<file path="src/rtl/estacao_reserva_add.sv">
// Single-entry ADD/SUB reservation station with CDB snooping and broadcast.
// Optional signed-overflow output enabled by RS_OVERFLOW_EN.
module estacao_reserva_add #(
  parameter logic [2:0]  STATION_ID   = 3'd1,
  parameter int unsigned EXEC_LATENCY = 2,
  parameter logic [2:0]  OPCODE_SUB   = 3'b001,
  parameter logic [15:0] SEM_VALOR    = 16'hFFF0
) (
  input  logic        Clock,
  input  logic        Reset,
  input  logic        Enable,
  input  logic [2:0]  Opcode,
  input  logic [15:0] Vj,
  input  logic [15:0] Vk,
  input  logic [2:0]  Qj,
  input  logic [2:0]  Qk,
  input  logic        CDB_Valid,
  input  logic [2:0]  CDB_Tag,
  input  logic [15:0] CDB_Data,
  input  logic        CDB_Grant,
  output logic        Ready,
  output logic        Busy,
  output logic        CDB_Req,
  output logic [2:0]  Out_Tag,
  output logic [15:0] Out_Data
`ifdef RS_OVERFLOW_EN
  ,
  output logic        Overflow
`endif
);

  typedef enum logic [1:0] {
    FREE     = 2'd0,
    WAIT_OPS = 2'd1,
    EXEC     = 2'd2,
    WRITE    = 2'd3
  } state_t;

  localparam logic [3:0] CNT_LOAD = 4'(EXEC_LATENCY - 1);

  state_t      state_q, state_d;
  logic [2:0]  op_q, op_d;
  logic [15:0] vj_q, vj_d;
  logic [15:0] vk_q, vk_d;
  logic [2:0]  qj_q, qj_d;
  logic [2:0]  qk_q, qk_d;
  logic [3:0]  cnt_q, cnt_d;
  logic [15:0] data_q, data_d;

  logic        fwd_j, fwd_k;
  logic        hit_j, hit_k;
  logic        is_sub;
  logic [15:0] result;

`ifdef RS_OVERFLOW_EN
  logic ovf_q, ovf_d;
  logic ovf_calc;
`endif

  // Tag matches: dispatch-time forwarding and pending-operand capture
  always_comb begin
    fwd_j = CDB_Valid && (Qj != 3'd0) && (CDB_Tag == Qj);
    fwd_k = CDB_Valid && (Qk != 3'd0) && (CDB_Tag == Qk);
    hit_j = CDB_Valid && (qj_q != 3'd0) && (CDB_Tag == qj_q);
    hit_k = CDB_Valid && (qk_q != 3'd0) && (CDB_Tag == qk_q);
  end

  // ALU: wrap-around add/sub on the latched operands
  always_comb begin
    is_sub = (op_q == OPCODE_SUB);
    result = is_sub ? (vj_q - vk_q) : (vj_q + vk_q);
`ifdef RS_OVERFLOW_EN
    if (is_sub)
      ovf_calc = (vj_q[15] != vk_q[15]) && (result[15] != vj_q[15]);
    else
      ovf_calc = (vj_q[15] == vk_q[15]) && (result[15] != vj_q[15]);
`endif
  end

  // Next-state and datapath update
  always_comb begin
    state_d = state_q;
    op_d    = op_q;
    vj_d    = vj_q;
    vk_d    = vk_q;
    qj_d    = qj_q;
    qk_d    = qk_q;
    cnt_d   = cnt_q;
    data_d  = data_q;
`ifdef RS_OVERFLOW_EN
    ovf_d   = ovf_q;
`endif
    unique case (state_q)
      FREE: begin
        if (Enable) begin
          op_d = Opcode;
          vj_d = fwd_j ? CDB_Data : Vj;
          qj_d = fwd_j ? 3'd0 : Qj;
          vk_d = fwd_k ? CDB_Data : Vk;
          qk_d = fwd_k ? 3'd0 : Qk;
          if ((qj_d == 3'd0) && (qk_d == 3'd0)) begin
            state_d = EXEC;
            cnt_d   = CNT_LOAD;
          end else begin
            state_d = WAIT_OPS;
          end
        end
      end
      WAIT_OPS: begin
        if (hit_j) begin
          vj_d = CDB_Data;
          qj_d = 3'd0;
        end
        if (hit_k) begin
          vk_d = CDB_Data;
          qk_d = 3'd0;
        end
        if ((qj_d == 3'd0) && (qk_d == 3'd0)) begin
          state_d = EXEC;
          cnt_d   = CNT_LOAD;
        end
      end
      EXEC: begin
        if (cnt_q == 4'd0) begin
          data_d  = result;
          state_d = WRITE;
`ifdef RS_OVERFLOW_EN
          ovf_d   = ovf_calc;
`endif
        end else begin
          cnt_d = cnt_q - 4'd1;
        end
      end
      WRITE: begin
        if (CDB_Grant) begin
          state_d = FREE;
`ifdef RS_OVERFLOW_EN
          ovf_d   = 1'b0;
`endif
        end
      end
      default: state_d = FREE;
    endcase
  end

  // State and datapath registers, synchronous reset aborts any op
  always_ff @(posedge Clock) begin
    if (Reset) begin
      state_q <= FREE;
      op_q    <= 3'd0;
      vj_q    <= SEM_VALOR;
      vk_q    <= SEM_VALOR;
      qj_q    <= 3'd0;
      qk_q    <= 3'd0;
      cnt_q   <= 4'd0;
      data_q  <= SEM_VALOR;
`ifdef RS_OVERFLOW_EN
      ovf_q   <= 1'b0;
`endif
    end else begin
      state_q <= state_d;
      op_q    <= op_d;
      vj_q    <= vj_d;
      vk_q    <= vk_d;
      qj_q    <= qj_d;
      qk_q    <= qk_d;
      cnt_q   <= cnt_d;
      data_q  <= data_d;
`ifdef RS_OVERFLOW_EN
      ovf_q   <= ovf_d;
`endif
    end
  end

  // Status and broadcast outputs decoded from state
  always_comb begin
    Ready    = (state_q == FREE);
    Busy     = ~Ready;
    CDB_Req  = (state_q == WRITE);
    Out_Tag  = CDB_Req ? STATION_ID : 3'd0;
    Out_Data = data_q;
`ifdef RS_OVERFLOW_EN
    Overflow = CDB_Req & ovf_q;
`endif
  end

endmodule
</file>
<file path="config.mk">
export PLATFORM = asap7
export DESIGN_NAME = estacao_reserva_add
export DESIGN_NICKNAME = d
export VERILOG_FILES = /design/src/rtl/estacao_reserva_add.sv
export SDC_FILE = /design/constraint.sdc
export NUM_CORES = 1
export LEC_CHECK = 0
export BUFFER_PORTS_ARGS = -buffer_cell BUFx2_ASAP7_75t_R
export CAP_MARGIN = 25
export CORE_ASPECT_RATIO = 0.75
export CORE_UTILIZATION = 59
export CORNER = TC
export DETAILED_ROUTE_END_ITERATION = 6
export MAX_ROUTING_LAYER = M5
export PLACE_DENSITY = 0.79
export SLEW_MARGIN = 40
export SYNTH_ARGS = -nofsm -noshare
export SYNTH_HDL_FRONTEND = slang
export SYNTH_SLANG_ARGS = --single-unit
export TNS_END_PERCENT = 10
</file>
<file path="constraint.sdc">
# times in ps, capacitances in fF
create_clock -name Clock -period 505 [get_ports Clock]
set_input_delay 25.25 -clock Clock [delete_from_list [all_inputs] [get_ports Clock]]
set_output_delay 25.25 -clock Clock [all_outputs]
set_load 3 [all_outputs]
</file>
==> results by stage, run 1 <==
Placed design:
- Summing all placed instances gives a cell area of 80.5 um^2.
- The final weighted congestion in routability-driven placement is 0.652.
- Once detailed placement completed, the half-perimeter wirelength came to 1180 um.
- During placement, the flow inserted port buffers numbering 84.

Floorplanning:
- 87 I/O pins were placed.
- The floorplan step defined a core boundary enclosing 122 um^2.
- In this run the vertical extent of the chip is 11.7 um.
- For this configuration, the core starts out at a cell density of 0.610.
- The area enclosed by the die boundary is 176 um^2.
- The total number of placement rows is 35.
- The horizontal die dimension is 15.0 um.

Yosys:
- The share of async-settable or async-resettable flops after synthesis is 0.
- Synthesis produced 628 cells.
- The sequential area share after synthesis is 0.246.
- The cell area after technology mapping is 74.7 um^2.
- The most used flip-flop cell after synthesis is DFFHQNx1_ASAP7_75t_R.
- The synthesized design contains 63 register bits.
- The biggest area contributor in the post-synthesis netlist is DFFHQNx1_ASAP7_75t_R.
- Ranked by total cell area, the synthesized netlist is headed by DFFHQNx1_ASAP7_75t_R, AO21x1_ASAP7_75t_R, NAND2x1_ASAP7_75t_R.
- The unique cell type count in the Yosys netlist is 43.
- In this run the mean area of a mapped cell was 0.119 um^2.
- For this run, the number of Yosys warnings is 1.
- The share of the synthesized area in the top cell type is 0.246.

STA:
- The maximum clock frequency is 2.23 GHz.
- At the pin with the least slew margin, the transition time is 160 ps.
- Setup violations remaining at the end of the flow were counted as 0.
- The number of hold violations in the final report came to 0.
- After routing, the total negative slack on setup checks comes to 0 ps.
- The final count of pins violating max slew is 0.
- The portion of the clock cycle consumed by the worst path in the final layout is 0.890.
- Setup repair after global routing left no endpoint under its margin.
- Measured against its own limit, the worst slew margin works out to 0.501.
- After layout, the minimum clock period comes to 449 ps.
- The worst clock skew is 4.08 ps.

Global route:
- The first-pass GRT wire length is 2480 um.
- Entering global routing, the biggest net connects 42 pins.
- The number of global-route vias before repair is 5472.
- The total overflow left after global routing is 0.
- The overall global routing resource usage is 0.138.

Critical path:
- The kind of critical path is flop to flop.
- The data arrival time of the worst path is 500 ps.
- The endpoint class of the critical path is a flop.
- The number of cells on the worst reg-to-reg path is 11.
- In this run the critical register-to-register path is launched from op_q[0].
- In this run the worst path has a maximum fanout of 13.
- STA classifies the critical path startpoint as a flop.
- The critical path startpoint is op_q[0].
- The data required time of the critical path is 555 ps.

Worst hold path:
- The worst hold path was traced through 4 stages.
- The startpoint of the most critical hold path is Vj[11].
- The worst min-delay path class is primary input to flop.

Route:
- The total wire length is 1510 um.
- In the detailed route, the total length drawn on M4 is 124 um.
- The final routed wire length divided by cell count is 1.94 um.
- In the detailed route, the total length drawn on M3 is 749 um.
- The total DRC errors in the routed layout is 0.
- In the routed layout, each cell is associated on average with a via count of 7.39.
- The M2 wire length is 579 um.
- The first detailed-routing pass ran for 4 iterations.
- The number of DRC markers in iteration 0 is 118.
- In this run the remaining antenna-violating nets after routing total 0.
- The final route contains 5768 vias.

Clocking:
- TritonCTS built the clock tree.
- The H-tree was split into 3 levels.
- The clock net sink count is 63.
- The clock passes through at most 2 buffers.
- Clock tree synthesis inserted a total of 9 buffers.
- The clock transition at the register clock pins on the worst setup and hold paths after CTS is 21 ps.
- The tree is rooted in a BUFx4_ASAP7_75t_R.
- The total of cells resized after clock tree synthesis is 0.
- At the later pin of the worst-skew pair, clock insertion delay measures 63 ps.

Final layout:
- In the layout the commonest cells are BUFx2_ASAP7_75t_R, AO21x1_ASAP7_75t_R, DFFHQNx1_ASAP7_75t_R.
- 0 antenna diodes ended up in the layout.
- In the final layout, the multi-input gates occupy 50.4 um^2.
- The post-layout net count is 772.
- In the final layout, the share of cells above drive strength 1 is 0.451.
- The number of filler instances in the final layout is 681.
- The layout overhead on the synthesized area is 11.3%.
- The total area of sequential cells is 18.4 um^2.
- The final design area excluding fillers is 83.2 um^2.
- Leaving out fill and tap cells, the most frequent cell in the layout is BUFx2_ASAP7_75t_R.

Run:
- Across the run, the number of max-cap violations was 0.

Power:
- The power per cell area is 9130 nW/um^2.
- Summed over all cells, the static leakage comes to 73.0 nW.
- The worst-case IR drop observed on VDD is 0.00250 V.

Outcome:
- The flow ran to the end, and the final reports show no timing, DRC or antenna violations.
logic make-up after synthesis:
logic type               Yosys count  synth area share
AND/OR/NAND/NOR                  228             0.281
adder cells (fa/ha/maj)            7            0.0133
buffers and inverters             98            0.0794
AO/OA/AOI/OAI                    180             0.270
flip-flops                        63             0.246
other                              1          0.000585
XOR/XNOR                          51             0.110
critical path: stages (launching register included):
cell and delay (ps):
DFFHQNx1_ASAP7_75t_R 69, INVx1_ASAP7_75t_R 25, BUFx3_ASAP7_75t_R 32, AND3x1_ASAP7_75t_R 76
AOI21x1_ASAP7_75t_R 24, XNOR2x2_ASAP7_75t_R 38, XNOR2x2_ASAP7_75t_R 41, OR2x2_ASAP7_75t_R 25
OR3x1_ASAP7_75t_R 32, NAND2x1_ASAP7_75t_R 26, XNOR2x1_ASAP7_75t_R 26, OA21x2_ASAP7_75t_R 22
synthesized netlist by cell type, types with 10 or more instances:
cell type	count
AO21x1_ASAP7_75t_R	69
DFFHQNx1_ASAP7_75t_R	63
NAND2x1_ASAP7_75t_R	62
INVx1_ASAP7_75t_R	55
AND2x2_ASAP7_75t_R	43
AND3x1_ASAP7_75t_R	38
BUFx2_ASAP7_75t_R	37
OR2x2_ASAP7_75t_R	29
OA211x2_ASAP7_75t_R	27
XNOR2x2_ASAP7_75t_R	26
OR3x1_ASAP7_75t_R	24
OA21x2_ASAP7_75t_R	23
XOR2x2_ASAP7_75t_R	20
AOI211x1_ASAP7_75t_R	12
AO32x1_ASAP7_75t_R	11
AOI21x1_ASAP7_75t_R	11
NOR2x1_ASAP7_75t_R	10
timing repair:
| item | CTS | global route |
|---|---|---|
| endpoints found under the setup margin | 0 | 0 |
| setup buffers | 0 | 0 |
| endpoints found under the hold margin | 9 | 2 |
| hold buffers | 9 | 2 |
through the flow:
| stage | total power, W | utilization | worst slack (ps) | hold slack, ps | cells |
|---|---|---|---|---|---|
| 3_3_place_gp | 0.000648 | 0.657 | 70.0 | 57.8 | 752 |
| 5_1_grt | 0.000786 | 0.679 | 40.6 | 0.238 | 780 |
| 3_5_place_dp | 0.000652 | 0.657 | 60.7 | 58.4 | 752 |
| 4_1_cts | 0.000756 | 0.676 | 61.1 | 0.187 | 776 |
| 6_report | 0.000760 | 0.679 | 55.6 | 1.90 | 780 |
| 2_1_floorplan | 0.000611 | - | 59.4 | 40.8 | 629 |
metal layers:
layer  global-route usage  share of wire  up-vias
M6                      -              0        0
M4                 0.0300          0.082       77
M3                  0.221           0.50      313
M1                      -              -     2306
M5                 0.0320          0.039        0
M2                  0.231           0.38     3072
M7                      -              0        -
report_power, final:
part	internal, W	switching [W]	total, W
Clock	0.0000526	0.0000548	0.000107
Combinational	0.000233	0.000199	0.000432
Sequential	0.000187	0.0000330	0.000220
Total	0.000473	0.000287	0.000760
layout make-up:
class	instances	share of cell area
Multi-Input combinational cell	466	0.606
Sequential cell	63	0.221
Timing Repair Buffer	109	0.0994
Inverter	55	0.0289
Tap cell	70	0.0245
Clock buffer	13	0.0177
Clock inverter	2	0.00175
Tie cell	2	0.00105
path summary, 6_finish.rpt:
check	end	slack, ps
hold reg to reg	cnt_q[3]	62
setup / recovery	Out_Data[10]	56
hold / removal	vj_q[11]	2
setup reg to reg	Out_Data[10]	56
sequential cells by signal, summed over array words and instances, names as in the netlist:
register  flops
qj_q          3
vj_q         16
state_q       2
op_q          3
cnt_q         4
qk_q          3
vk_q         16
Out_Data     16
No activity file was read; power rests on OpenSTA's default activity.
==> run 2: changes to the inputs <==
--- a/config.mk
+++ b/config.mk
@@ -7,12 +7,15 @@
 export LEC_CHECK = 0
 export BUFFER_PORTS_ARGS = -buffer_cell BUFx2_ASAP7_75t_R
 export CAP_MARGIN = 25
+export CELL_PAD_IN_SITES_DETAIL_PLACEMENT = 0
+export CELL_PAD_IN_SITES_GLOBAL_PLACEMENT = 2
 export CORE_ASPECT_RATIO = 0.75
-export CORE_UTILIZATION = 59
+export CORE_UTILIZATION = 37
 export CORNER = TC
+export CTS_CLUSTER_SIZE = 28
 export DETAILED_ROUTE_END_ITERATION = 6
 export MAX_ROUTING_LAYER = M5
-export PLACE_DENSITY = 0.79
+export PLACE_DENSITY = 0.78
 export SLEW_MARGIN = 40
 export SYNTH_ARGS = -nofsm -noshare
 export SYNTH_HDL_FRONTEND = slang
==> results by stage, run 2 (synthesized netlist as in run 1, its figures left out) <==
Global route:
- The M4 demand-to-capacity share in global routing is 0.0254 (-0.00466).
- The M2 track utilization from global routing came to 0.180 (-0.0513).
- The overflow left after global routing is 0 (unchanged).
- The overall global routing resource usage is 0.101 (-0.0369).
- The number of global-route vias before repair was 5498 (+0.48%).
- The first-pass GRT wire length came to 2700 um (+8.7%).
- The largest net degree at the start of global routing is 42 (unchanged).
- The global routing usage on M3 is 0.153 (-0.0685).
- The global routing's busiest layer is M2.

Floorplanning:
- The standard cell core area came to 199 um^2 (+62%).
- The area enclosed by the die boundary is 263 um^2 (+50%).
- The number of top-level pins came to 87 (unchanged).
- The total number of placement rows is 45 (+29%).
- The horizontal die dimension is 18.4 um (+23%).
- The vertical extent of the die came to 14.3 um (+22%).
- The initial standard-cell utilization of the core is 0.376 (-0.234).

Clocking:
- The later-pin clock latency in the skew report is 64 ps (about the same).
- The maximum level of the CTS H-tree is 3 (unchanged).
- The clock tree buffer depth is 2 (unchanged).
- The total clock buffers created by CTS came to 9 (unchanged).
- The clock net sink count is 63 (unchanged).
- TritonCTS built the clock tree.
- The cell at the root of the clock tree is BUFx4_ASAP7_75t_R.
- The setup fix buffers added after clock tree synthesis is 0 (unchanged).
- The clock transition at the register clock pins on the worst setup and hold paths after CTS is 23 ps (+2 ps).

Placed design:
- The final HPWL from detailed placement is 1320 um (+12%).
- The instance area after placement came to 81.4 um^2 (+1.1%).
- The final weighted congestion in routability-driven placement came to 0.670 (+2.7%).
- The count of buffers inserted at the top-level ports was 84 (unchanged).
- The cell total after placement came to 773 (+2.8%).

Route:
- The total iterations of the first detailed-routing run was 4 (unchanged).
- The final routed wire length divided by cell count is 2.10 um (+8.5%).
- The total wire length is 1690 um (+12%).
- The number of routed nets with antenna violations is 0 (unchanged).
- The number of vias in the routed layout was 5733 (-0.61%).
- The total DRC errors in the routed layout is 0 (unchanged).
- The mean number of vias per cell was 7.12 (-3.7%).
- The number of DRC markers in iteration 0 came to 116 (-1.7%).

Worst hold path:
- The worst min-delay path class is primary input to flop.

STA:
- The clock period minus worst slack is 451 ps (+1.85 ps).
- The maximum clock frequency is 2.22 GHz (-0.41%).
- The relative slew slack is 0.503 (+0.00145).
- The portion of the clock cycle consumed by the worst path in the final layout is 0.894 (+0.00367).
- Setup repair after global routing left no endpoint under its margin.
- The count of endpoints failing setup in the final report is 0 (unchanged).
- The final count of pins violating max slew came to 0 (unchanged).
- The worst clock skew is 4.11 ps (+0.0333 ps).
- The worst hold slack after final layout is 1.66 ps (-0.239 ps).
- The slew at the pin closest to its max-slew limit is 159 ps (-0.465 ps).
- The number of hold violations in the final report came to 0 (unchanged).
- The setup TNS after final layout was 0 ps (unchanged).

Critical path:
- The capture instance of the worst register-to-register path is Out_Data[10].
- The worst setup path is launched from a flop.
- The worst reg-to-reg path cell count was 11 (unchanged).
- The critical path startpoint is op_q[0].
- The kind of critical path is flop to flop.
- The data arrival time of the worst path is 503 ps (+3 ps).
- The data required time of the critical path was 557 ps (about the same).
- The capturing instance or port of the critical path is Out_Data[10].
- In this run the critical register-to-register path is launched from op_q[0].
- The minimum setup slack among reg-to-reg paths is 54 ps (-2 ps).
- The maximum fanout along the worst path is 13 (unchanged).
- The endpoint class of the critical path is a flop.

Run:
- The number of max-capacitance violations reported was 0 (unchanged).

Final layout:
- Leaving out fill and tap cells, the most frequent cell in the layout is BUFx2_ASAP7_75t_R.
- The antenna diode count is 0 (unchanged).
- The count of placed standard cells in the final layout, fillers left out was 805 (+3.2%).
- The number of filler instances in the final layout is 1074 (+58%).
- The layout overhead on the synthesized area is 12.7%.
- The top cell types in the final layout, fill and taps aside, are BUFx2_ASAP7_75t_R, AO21x1_ASAP7_75t_R, DFFHQNx1_ASAP7_75t_R.
- The final design area excluding fillers came to 84.2 um^2 (+1.2%).
- The post-layout net count was 776 (+0.52%).
- The multi-input logic area is 50.4 um^2 (unchanged).
- The total area of sequential cells was 18.4 um^2 (unchanged).
- The share of layout cells above drive strength 1 is 0.455 (+0.00384).
- The utilization of the core after routing is 0.424 (-0.256).

Power:
- The power per cell area is 9100 nW/um^2 (-0.32%).
- The worst voltage drop across the vdd grid is 0.00268 V (+7.4%).
- The reported leakage power is 73.4 nW (+0.59%).

Outcome:
- The run finished with clean final reports.
## run 2: critical path, stage by stage (launching register included)
cell and delay [ps]:
DFFHQNx1_ASAP7_75t_R 67, INVx1_ASAP7_75t_R 21, BUFx3_ASAP7_75t_R 31, AND3x1_ASAP7_75t_R 78
AOI21x1_ASAP7_75t_R 24, XNOR2x2_ASAP7_75t_R 38, XNOR2x2_ASAP7_75t_R 42, OR2x2_ASAP7_75t_R 25
OR3x1_ASAP7_75t_R 33, NAND2x1_ASAP7_75t_R 28, XNOR2x1_ASAP7_75t_R 26, OA21x2_ASAP7_75t_R 22
## run 2: worst min path at each step
stage,from,end,slack [ps],depth (start not counted)
finish,Vj[7],vj_q[7],2,4
CTS,Vj[8],vj_q[8],0.3,4
detailed placement,CDB_Grant,state_q[1],59,3
floorplan,CDB_Grant,state_q[1],41,2
global placement,CDB_Grant,state_q[1],58,3
global route,Qj[2],qj_q[2],0.3,3
## run 2: metrics by stage
step	worst slack, ps	power [W]
floorplan	59.4	0.000611
global placement	66.6	0.000657
detailed placement	61.3	0.000661
CTS	59.8	0.000770
global route	42.0	0.000799
finish	53.8	0.000767
## run 2: layer usage
layer,share of wire,routed length (um)
M2,0.43,734
M3,0.47,799
M4,0.063,107
M5,0.031,52
M6,0,0
M7,0,0
## run 2: area by class of cell
type,instances,share of cell area
Tap cell,90,0.0312
Inverter,55,0.0286
Multi-Input combinational cell,466,0.598
Clock buffer,12,0.0161
Clock inverter,4,0.00381
Timing Repair Buffer,113,0.103
Sequential cell,63,0.218
Tie cell,2,0.00104
## run 2: repair_timing
| item | in CTS | in global routing |
|---|---|---|
| endpoints found under the hold margin | 14 | 2 |
| hold buffers | 14 | 2 |
| gates resized for setup | 0 | 0 |
## run 2: where the power goes
group	leakage, nW	internal [W]	switching (W)	total, W
Clock	2.01	0.0000510	0.0000589	0.000110
Sequential	13.9	0.000187	0.0000334	0.000221
Combinational	57.5	0.000234	0.000202	0.000436
==> run 3: changes to the inputs <==
--- a/config.mk
+++ b/config.mk
@@ -10,12 +10,13 @@
 export CELL_PAD_IN_SITES_DETAIL_PLACEMENT = 0
 export CELL_PAD_IN_SITES_GLOBAL_PLACEMENT = 2
 export CORE_ASPECT_RATIO = 0.75
-export CORE_UTILIZATION = 37
+export CORE_UTILIZATION = 35
 export CORNER = TC
 export CTS_CLUSTER_SIZE = 28
 export DETAILED_ROUTE_END_ITERATION = 6
+export HOLD_SLACK_MARGIN = 5.0
 export MAX_ROUTING_LAYER = M5
-export PLACE_DENSITY = 0.78
+export PLACE_DENSITY = 0.75
 export SLEW_MARGIN = 40
 export SYNTH_ARGS = -nofsm -noshare
 export SYNTH_HDL_FRONTEND = slang
==> results by stage, run 3 (synthesized netlist as in run 1, its figures left out) <==
Floorplanning:
- The initial standard-cell utilization of the core is 0.358 (-0.0176).
- The total number of placement rows was 46 (+2.2%).
- The number of top-level pins is 87 (unchanged).
- The area enclosed by the die boundary is 277 um^2 (+5.0%).
- The vertical extent of the die is 14.7 um (+2.4%).
- The standard cell core area is 209 um^2 (+4.9%).
- The horizontal die dimension is 18.9 um (+2.5%).

STA:
- The slew at the pin closest to its max-slew limit came to 163 ps (+4.27 ps).
- The post-route worst setup slack came to 55.4 ps (+1.68 ps).
- Setup repair after global routing left no endpoint under its margin.
- The setup TNS after final layout is 0 ps (unchanged).
- The relative slew slack is 0.489 (-0.0133).
- The clock period minus worst slack is 450 ps (-1.68 ps).
- The count of endpoints failing setup in the final report is 0 (unchanged).
- The final count of pins violating max slew is 0 (unchanged).
- The portion of the clock cycle consumed by the worst path in the final layout is 0.890 (-0.00332).
- The maximum clock frequency is 2.22 GHz (+0.37%).
- The number of hold violations in the final report is 0 (unchanged).
- The worst clock skew is 4.87 ps (+0.764 ps).

Route:
- The number of DRC markers in iteration 0 came to 137 (+18%).
- The total DRC errors in the routed layout is 0 (unchanged).
- The M4 wire length was 111 um (+3.7%).
- The mean number of vias per cell is 7.11 (-0.17%).
- The total wire length is 1740 um (+2.5%).
- The final routed wire length divided by cell count is 2.12 um (+0.60%).
- The number of routed nets with antenna violations came to 0 (unchanged).
- The number of vias in the routed layout is 5830 (+1.7%).
- The total iterations of the first detailed-routing run is 4 (unchanged).
- The M2 wire length is 759 um (+3.4%).
- The M3 wire length came to 814 um (+1.9%).

Placed design:
- The setup slack at placement is 60.1 ps (-1.21 ps).
- The final HPWL from detailed placement came to 1380 um (+3.9%).
- The final weighted congestion in routability-driven placement is 0.597 (-11%).
- The count of buffers inserted at the top-level ports came to 84 (unchanged).

Power:
- The net switching power of the design was 0.000303 W (+3.1%).
- The switching share of total power was 0.377 (-0.00637).
- The worst voltage drop across the vdd grid is 0.00277 V (+3.3%).
- The overall power of the completed layout is 0.000804 W (+4.9%).
- The sequential share of power is 0.274 (-0.014).
- The clock share of power was 0.179 (+0.036).
- The reported leakage power is 75.6 nW (+2.9%).
- The proportion of power drawn by combinational gates is 0.547 (-0.022).
- The power per cell area is 9340 nW/um^2 (+2.6%).
- The internal power contribution came to 0.000501 W (+6.0%).

Final layout:
- The most frequent standard cell in the layout excluding fill and tap cells is BUFx2_ASAP7_75t_R.
- The share of layout cells above drive strength 1 is 0.464 (+0.00974).
- The post-layout net count was 789 (+1.7%).
- The multi-input logic area is 50.4 um^2 (unchanged).
- The antenna diode count came to 0 (unchanged).
- The total area of sequential cells is 18.4 um^2 (unchanged).
- From synthesis to final layout, the design area changed by 15.2%.
- The utilization of the core after routing came to 0.413 (-0.0110).
- The number of filler instances in the final layout is 1107 (+3.1%).
- In the layout the commonest cells are BUFx2_ASAP7_75t_R, AO21x1_ASAP7_75t_R, DFFHQNx1_ASAP7_75t_R.

Clocking:
- The total clock buffers created by CTS came to 9 (unchanged).
- The later-pin clock latency in the skew report came to 66 ps (+2 ps).
- The setup fix buffers added after clock tree synthesis is 0 (unchanged).
- The clock tree buffer depth is 2 (unchanged).
- The maximum level of the CTS H-tree is 3 (unchanged).
- The CTS tree is done.
- The total of cells resized after clock tree synthesis is 0 (unchanged).
- The clock transition at the register clock pins on the worst setup and hold paths after CTS is 25 ps (+3 ps).
- The clock net sink count came to 63 (unchanged).
- The quantity of hold-fixing buffers added after cts is 24 (+10).
- The tree is rooted in a BUFx4_ASAP7_75t_R.

Critical path:
- The worst setup path is captured at a flop.
- On the critical path the largest part of the delay comes from simple AND/OR/NAND/NOR gates.
- By startpoint and endpoint, the worst setup path is classified as flop to flop.
- The sort of element at the start of the critical path is a flop.
- The number of buffer and inverter instances along the worst setup path is 2 (unchanged).
- The maximum fanout along the worst path is 13 (unchanged).
- The critical path goes through INVx1 -> BUFx3 -> AND3x1 -> AOI21x1 -> XNOR2x2 -> XNOR2x2 -> OR2x2 -> OR3x1 -> NAND2x1 -> XNOR2x1 -> OA21x2.
- The highest-delay cell along the critical path is AND3x1_ASAP7_75t_R.
- The data arrival time of the worst path came to 503 ps (about the same).
- The highest cell delay on the worst timing path is 78 ps (about the same).
- The cell that appears most often on the critical path is XNOR2x2_ASAP7_75t_R.
- The data required time of the critical path is 559 ps (+2 ps).

Global route:
- The overflow left after global routing is 0 (unchanged).
- The overall global routing resource usage came to 0.102 (+0.00102).
- The largest net degree at the start of global routing is 42 (unchanged).
- The number of global-route vias before repair is 5663 (+3.0%).
- The first-pass GRT wire length is 2800 um (+3.7%).

Outcome:
- The flow ran to the end, and the final reports show no timing, DRC or antenna violations.

Run:
- The number of max-capacitance violations reported is 0 (unchanged).

Worst hold path:
- The worst hold path belongs to the class primary input to flop.
run 3: changes by cell type in the layout (fill, tap and decap cells not counted):
cell                      before  now
BUFx10_ASAP7_75t_R             1    0
BUFx2_ASAP7_75t_R            100  110
BUFx24_ASAP7_75t_R             0    2
BUFx3_ASAP7_75t_R              9   12
BUFx4f_ASAP7_75t_R             2    1
BUFx6f_ASAP7_75t_R             4    3
CKINVDCx5p33_ASAP7_75t_R       0    1
INVx3_ASAP7_75t_R              3    1
INVx5_ASAP7_75t_R              1    2
INVx6_ASAP7_75t_R              0    1
run 3: stage by stage:
step                area (um^2)  hold WS [ps]  std cells
floorplan                  74.8          40.8        629
global route               86.1          5.08        820
global placement           81.1          58.3        774
CTS                        85.9          6.58        818
finish                     86.1          9.18        820
detailed placement         81.7          59.2        778
run 3: worst paths after layout:
path | cells past startpoint | end | slack [ps] | start
min | 3 | op_q[1] | 9 | Opcode[1]
min reg2reg | 2 | cnt_q[3] | 61 | cnt_q[3]
max | 11 | Out_Data[10] | 55 | op_q[0]
max reg2reg | 11 | Out_Data[10] | 55 | op_q[0]
run 3: final cells by class:
| cell class | instances | area share |
|---|---|---|
| Clock buffer | 11 | 0.0208 |
| Tie cell | 2 | 0.00102 |
| Timing Repair Buffer | 126 | 0.112 |
| Clock inverter | 5 | 0.00830 |
| Tap cell | 92 | 0.0312 |
| Inverter | 55 | 0.0280 |
| Multi-Input combinational cell | 466 | 0.585 |
| Sequential cell | 63 | 0.213 |
run 3: worst register-to-register path, delay by kind of cell (launching register included):
family / cells / stage delay, ps
buffers and inverters: 2 / 52
DFF: 1 / 68
and+or+nand+nor: 4 / 163
AOI/OAI and AO/OA: 2 / 48
xor gates and xnor gates: 3 / 106
run 3: power groups by stage:
stage | sequential, W | combinational (W) | clock [W]
2_1_floorplan | 0.000212 | 0.000399 | 0
3_3_place_gp | 0.000227 | 0.000430 | 0
3_5_place_dp | 0.000227 | 0.000437 | 0
4_1_cts | 0.000221 | 0.000442 | 0.000146
5_1_grt | 0.000223 | 0.000461 | 0.000151
6_report | 0.000220 | 0.000439 | 0.000144
run 3: metal layers:
layer / GRT usage / part of all wire / vias to the layer above
M6: - / 0 / 0
M3: 0.154 / 0.47 / 263
M4: 0.0256 / 0.064 / 70
M5: 0.0198 / 0.029 / 0
M1: - / - / 2341
M7: - / 0 / -
M2: 0.182 / 0.44 / 3156
